$ cat src/rtl/flow_control.sv
`default_nettype none
// ============================================================================
//  Module   : flow_control
//  Purpose  : Program-counter sequencer sitting between the ALU and
//             instruction fetch. Latches ALU flags into the {C,N,Z} status
//             word consumed by the jump decoder, advances or loads the PC
//             from the resulting jump decision, inserts a one-cycle fetch
//             bubble after taken jumps, and handles halt/resume.
//  Ports    :
//    i_clk          clock, rising edge
//    i_rst_n        asynchronous active-low reset
//    i_flag_we      ALU result valid, latch new flags
//    i_alu_result   ALU result used for Z/N
//    i_alu_carry    ALU carry-out used for C
//    i_branch       current instruction is jump-class
//    i_jump         jump decision from the decoder
//    i_jump_addr    jump target
//    i_halt         current instruction is HALT
//    i_resume       leave HALT
//    i_stall        freeze state for this cycle
//    o_status       {C,N,Z} flag register
//    o_pc           address being fetched
//    o_fetch_valid  o_pc is a real fetch this cycle
//    o_flush        one-cycle pulse, discard in-flight instruction
//    o_halted       block is in HALT
//  Revision : 1.0  initial release
// ============================================================================
module flow_control #(
    parameter int ADDR_W = 8,
    parameter int DATA_W = 8
) (
    input  logic              i_clk,
    input  logic              i_rst_n,
    input  logic              i_flag_we,
    input  logic [DATA_W-1:0] i_alu_result,
    input  logic              i_alu_carry,
    input  logic              i_branch,
    input  logic              i_jump,
    input  logic [ADDR_W-1:0] i_jump_addr,
    input  logic              i_halt,
    input  logic              i_resume,
    input  logic              i_stall,
    output logic [2:0]        o_status,
    output logic [ADDR_W-1:0] o_pc,
    output logic              o_fetch_valid,
    output logic              o_flush,
    output logic              o_halted
);

    typedef enum logic [1:0] {
        S_BOOT  = 2'd0,
        S_RUN   = 2'd1,
        S_FLUSH = 2'd2,
        S_HALT  = 2'd3
    } state_t;

    state_t            r_state;
    state_t            w_state_nxt;
    logic [ADDR_W-1:0] r_pc;
    logic [ADDR_W-1:0] w_pc_nxt;
    logic [ADDR_W-1:0] w_pc_inc;
    logic [2:0]        r_status;
    logic [2:0]        w_status_nxt;
    logic [2:0]        w_flags_new;
    logic              r_fetch_valid;
    logic              w_fetch_valid_nxt;
    logic              r_flush;
    logic              w_flush_nxt;
    logic              r_halted;
    logic              w_halted_nxt;

    // Natural wrap at 2^ADDR_W
    assign w_pc_inc    = r_pc + ADDR_W'(1);

    // Bit order: [0]=Z, [1]=N, [2]=C
    assign w_flags_new = {i_alu_carry, i_alu_result[DATA_W-1], (i_alu_result == '0)};

    always_comb begin
        w_state_nxt       = r_state;
        w_pc_nxt          = r_pc;
        w_status_nxt      = r_status;
        w_fetch_valid_nxt = r_fetch_valid;
        w_flush_nxt       = 1'b0;
        w_halted_nxt      = r_halted;

        case (r_state)
            S_BOOT: begin
                w_state_nxt       = S_RUN;
                w_pc_nxt          = '0;
                w_fetch_valid_nxt = 1'b1;
                w_halted_nxt      = 1'b0;
            end

            S_RUN: begin
                if (!i_stall) begin
                    // Flags also update on a halt or branch cycle; the jump
                    // decision of this cycle was made on the old r_status.
                    if (i_flag_we) begin
                        w_status_nxt = w_flags_new;
                    end

                    if (i_halt) begin
                        w_pc_nxt          = w_pc_inc;
                        w_state_nxt       = S_HALT;
                        w_halted_nxt      = 1'b1;
                        w_fetch_valid_nxt = 1'b0;
                    end else if (i_branch && i_jump) begin
                        w_pc_nxt          = i_jump_addr;
                        w_flush_nxt       = 1'b1;
                        w_state_nxt       = S_FLUSH;
                        w_fetch_valid_nxt = 1'b0;
                    end else begin
                        w_pc_nxt          = w_pc_inc;
                    end
                end
            end

            // Bubble cycle: PC already holds the target, so just refetch it
            S_FLUSH: begin
                w_state_nxt       = S_RUN;
                w_fetch_valid_nxt = 1'b1;
            end

            S_HALT: begin
                if (!i_stall && i_resume) begin
                    w_state_nxt       = S_RUN;
                    w_fetch_valid_nxt = 1'b1;
                    w_halted_nxt      = 1'b0;
                end
            end

            default: begin
                w_state_nxt = S_BOOT;
            end
        endcase
    end

    always_ff @(posedge i_clk or negedge i_rst_n) begin
        if (!i_rst_n) begin
            r_state       <= S_BOOT;
            r_pc          <= '0;
            r_status      <= 3'b000;
            r_fetch_valid <= 1'b0;
            r_flush       <= 1'b0;
            r_halted      <= 1'b0;
        end else begin
            r_state       <= w_state_nxt;
            r_pc          <= w_pc_nxt;
            r_status      <= w_status_nxt;
            r_fetch_valid <= w_fetch_valid_nxt;
            r_flush       <= w_flush_nxt;
            r_halted      <= w_halted_nxt;
        end
    end

    assign o_status      = r_status;
    assign o_pc          = r_pc;
    assign o_fetch_valid = r_fetch_valid;
    assign o_flush       = r_flush;
    assign o_halted      = r_halted;

endmodule
`default_nettype wire
$ cat config.mk
export PLATFORM = ihp-sg13g2
export DESIGN_NAME = flow_control
export DESIGN_NICKNAME = d
export VERILOG_FILES = /design/src/rtl/flow_control.sv
export SDC_FILE = /design/constraint.sdc
export NUM_CORES = 1
export LEC_CHECK = 0
export ABC_CLOCK_PERIOD_IN_PS = 1300
export BUFFER_PORTS_ARGS = -buffer_cell sg13g2_buf_2
export CORE_AREA = 20 20 83 86
export CTS_CLUSTER_DIAMETER = 30
export DETAILED_ROUTE_END_ITERATION = 8
export DIE_AREA = 0 0 103 106
export MAX_ROUTING_LAYER = Metal4
export PLACE_DENSITY = 0.83
export SLEW_MARGIN = 0
export SYNTH_ARGS = -nofsm -noshare
export SYNTH_HDL_FRONTEND = slang
export SYNTH_SLANG_ARGS = --single-unit
export TNS_END_PERCENT = 10
$ cat constraint.sdc
create_clock -name i_clk -period 1.3 [get_ports i_clk]
set_clock_uncertainty 0.15 [all_clocks]
set_input_delay 0.195 -clock i_clk [delete_from_list [all_inputs] [get_ports i_clk]]
set_output_delay 0.195 -clock i_clk [all_outputs]
set_load 0.1 [all_outputs]
[After elaboration in Yosys (flattened, before gate mapping)]
Index checks and enable logic that the tools add are counted.
W data, S select, Z words.
Storage, ports and cells
  memories: 0
  bits in registers: 16
  bits in read-only memories: 0
  memory bits (writable): 0
  output and inout port bits: 14
  bits of input ports: 25
  bits in latches: 0
Operators by class
  bitwise logic cells: 1
  mux-type cells: 22
  div/mod/pow operators: 0
  reductions and logical operators: 12
  $lt $le $gt $ge: 0
  shift-type cells: 0
  multipliers: 0
  $add $sub $neg: 1
  equal/unequal tests: 7
Operator list (number)
  $mux W8: 3
  $pmux W8 S2: 1
  $mux W1: 11
  $add A8 B1 Y8 const B: 1
  $logic_not A8 Y1: 1
  $mux W2: 4
  $ne A2 B2 Y1 const B: 3
  $pmux W1 S3: 2
  $pmux W2 S3: 1
  $reduce_and A3 Y1: 2
  $eq A2 B2 Y1 const B: 2
  $reduce_and A4 Y1: 1
  $ne A3 B3 Y1 const B: 1
  $reduce_bool A3 Y1: 1
  $eq A2 B1 Y1 const B: 1
  $logic_and A1 B1 Y1: 2
  $logic_not A2 Y1: 1
  $reduce_and A2 Y1: 1
  $reduce_bool A2 Y1: 1
  $reduce_or A2 Y1: 1
  $logic_not A1 Y1: 1
  $not A1 Y1: 1

[Logic depth before layout (Yosys ltp)]
  depth in word-level cells: 5
  depth in mapped cells: 6
  gate-level depth less buffers: 4

[Worst setup path after synthesis]
OpenSTA, ideal clock, no wires.
  kind: register -> register
  from: reg r_pc[0] (netlist: o_pc[0])
  to: reg r_pc[7] (netlist: o_pc[7])
  clock period less this slack: 1.374 ns
  required time: 1.029 ns
  slack: -0.074 ns
  cell stages (with the launch flop): 6
  arrival time: 1.103 ns
  library setup time: 0.121 ns
  cells stage by stage: dfrbpq_1 and3_1 buf_1 nand2_1 a21o_1 a21o_1
On the way
  cells in the longest elaborated chain, start to end: 5
RTL lines
  start, declared: RTL line 59  | logic [ADDR_W-1:0] r_pc;
  start signal, assigned: RTL line 148  | r_pc <= w_pc_nxt;
  $add A8 B1 Y8 *: RTL line 73  | assign w_pc_inc = r_pc + ADDR_W'(1);
  $mux W8: RTL line 107  | end else if (i_branch && i_jump) begin
  $mux W8 *: RTL line 102  | if (i_halt) begin
  $mux W8 *: RTL line 95  | if (!i_stall) begin
  $pmux W8 S2 *: RTL line 86  | case (r_state)
Every way passes the cells marked *; elsewhere a longest branch is shown, timed or not. The select of a mux whose other input is x is not followed.
A chain may end at the register's enable or synchronous reset.

[Final worst setup path]
  from: reg r_state[1]
  to: reg r_pc[2] (netlist: o_pc[2])
On the way
  cells in the longest elaborated chain, start to end: 3
  elaborated cells on any way between the ends: 6
RTL lines
  start, declared: RTL line 57  | state_t r_state;
  start signal, assigned: RTL line 147  | r_state <= w_state_nxt;
  $eq A2 B1 Y1 / $logic_not A2 Y1 (equally long branches): RTL line 86
  $ne A2 B2 Y1 (no line) / $reduce_bool A2 Y1 (equally long branches)
  $reduce_and A2 Y1 (no line)
Several ways; a longest one is shown, not always the timed one.

==> metrics.csv <==
stage;metric;value;unit
global_route;antenna_found_initial;0;
sta;timing.slew.headroom;90.5;%
floorplanning;initial_utilization;45.0;%
run;maxCapViolCount;0;
worst_setup_path;endpoint_kind;register;
global_route;grtUsageTotal;7.35;%
route;drt_iter0_drc;34;
synth;syn_area;0.00170;mm²
finish;final_cells;159;
worst_setup_path;arrival;1.04;ns
synth;seq_area_frac_synth;46.1;%
pwr;vdd_drop_max;6950;µV
pwr;p_clk_share;12.7;%
route;drcViolationCount;0;
sta;period_share;86.2;%
floorplanning;rows;16;
global_route;grt_overflow;0;
synth;synthCells;110;
floorplanning;dieHeight;106;µm
worst_setup_path;start_kind;register;
pwr;p_leak;113;nW
finish;mostFrequentLayoutCell;buf_2;
route;routed_via_density;5.74;
worst_hold_path;holdPathStages;4;
synth;synthDistinctLibCells;25;
synth;syn_avg_cell_area;15.5;µm²
pwr;switching_share;37.6;%
placement;dp_hpwl;2960;µm
floorplanning;top_level_ports;39;
floorplanning;design.die.area;0.0109;mm²
sta;report.final.slew_viol_count;0;
clocking;cts_buffer_depth;2;
pwr;pwr-share-seq;50.9;%
route;dr_wl_metal4;86;µm
pwr;p_per_area;820;mW/mm²
clocking;insertion_delay;0.19;ns
sta;whs;0.0548;ns
clocking;cts_setup_buffers;0;
clocking;clkTransAtPathRegs;0.05;ns
placement;placedCellCount;150;
finish;layout_common_cells;buf_2, dfrbpq_1, inv_1;
finish;area.growth.synth_to_final;24.9;%
route;drt-pass1-iter-count;4;
finish;drive_above_1_share;29.6;%
route;wl_per_cell;23.6;µm
placement;portBuffers;38;
worst_setup_path;cp.required;1.22;ns
synth;synth_fp_nets;135;
clocking;numCtsBuffers;5;
floorplanning;core;0.00377;mm²
pwr;cell_internal_pwr;1.09;mW
clocking;cts.sinks;16;
worst_setup_path;cp_max_fo;8;
global_route;first_global_vias;999;
outcome;status;finished clean;
worst_hold_path;min_path_type;primary input to register;
finish;finalNetCount;183;
floorplanning;die_width;103;µm
synth;yosysWarnings;1;
finish;diodes;0;
route;detail_route.wirelength.metal2;2060;µm
floorplanning;tap_cells;0;
synth;synth_ff_type;dfrbpq_1;
sta;fin_ws;0.179;ns
sta;finalSetupViolCount;0;
route;antenna_left;0;
clocking;cts_tree;done;
sta;tightest_slew;0.239;ns
synth;ys_ff_latch;16;
clocking;htree_levels;2;
pwr;pwr-share-comb;36.4;%
pwr;power.switching;0.656;mW
sta;drv_fanout;0;
finish;nFillCells;219;
sta;fmax;892;MHz
placement;post-place-ws;0.116;ns
placement;gp_congestion;0.666;
global_route;grt_pass1_wl;6080;µm
worst_setup_path;reg2regPathDepth;4;
route;route.vias.total;912;
global_route;grt_max_degree;9;
sta;fin_tns_setup;0;ns
sta;period_minus_slack;1.12;ns
route;drt_wl_total;3750;µm
clocking;root_buffer;buf_2;
finish;post-route-util;56.3;%
worst_setup_path;crit_type;register to register;
sta;rsz0062_at_grt;false;
route;metal3_length;1610;µm
sta;finalHoldViolations;0;
-- path summary, 6_finish.rpt --
kind	startpoint	endpoint	slack (ns)
worst max-delay path	r_state[1]	o_pc[2]	0.18
worst min-delay path	i_alu_result[5]	o_status[0]	0.05
worst max register to register	r_state[1]	o_pc[2]	0.18
worst min register to register	o_status[0]	o_status[0]	0.15
max in group asynchronous	i_rst_n	o_fetch_valid	0.30
min in group asynchronous	i_rst_n	o_pc[3]	0.38
-- stage by stage --
stage	total power, mW	cell area, µm²
3_3_place_gp	1.52	2040
3_5_place_dp	1.53	2040
6_report	1.74	2120
5_1_grt	1.83	2120
4_1_cts	1.75	2110
2_1_floorplan	1.38	1710
-- state kept, by name, indices dropped and copies added, names as in the netlist --
name / count
o_flush: 1
o_fetch_valid: 1
o_halted: 1
o_pc: 8
o_status: 3
r_state: 2
-- power groups by stage --
stage	combinational, mW	clock, mW	sequential (mW)
after floorplan	0.153	0	1.23
after global routing	0.671	0.259	0.896
after CTS	0.637	0.228	0.886
after global placement	0.628	0	0.892
final	0.635	0.221	0.886
after detailed placement	0.636	0	0.896
-- timing repair --
item / CTS / global route
gates resized for setup: 0 / 0
hold buffers: 0 / 1
hold endpoints to repair: 0 / 1
-- cells in the mapped netlist, types with 2 or more instances --
cell       n  area (µm²)
and2_1     2        18.1
nor4_1     2        21.8
nor3_1     2        18.1
or2_1      6        54.4
nand4_1    4        43.5
a21oi_1   10        90.7
dfrbpq_1  16         784
mux2_1     3        54.4
and3_1     3        38.1
nor2_1     2        14.5
inv_1     11        59.9
nand3b_1   3        38.1
o21ai_1   10        90.7
nor2b_1    5        45.4
nand2_1   10        72.6
a21o_1    10         127
nand3_1    3        27.2
-- critical path, cell delays in order, from the launching register on --
cell and delay, ns:
dfrbpq_1 0.25, nor2_2 0.12, nand3_1 0.21, o21ai_1 0.15, a21o_1 0.13
-- cell families after synthesis --
family / synth area share (%)
simple gates: 25.8
flops: 46.1
buf+inv: 6.72
compound gates: 18.1
mux: 3.20
-- layer usage --
layer / GRT usage, % / up-vias / part of all wire (%)
Metal5: - / - / 0
Metal4: 0 / 0 / 2.3
Metal3: 7.97 / 20 / 43
Metal2: 13.8 / 407 / 55
Metal1: - / 485 / -
-- final cells by class --
type                       instances  area, µm²  area share (%)
inverter                          11       59.9            2.82
timing repair buffer              45        405            19.1
sequential                        16        789            37.2
multi-input combinational         79        802            37.8
clock buffer                       8       67.1            3.16
(Power assumes the default switching activity.)
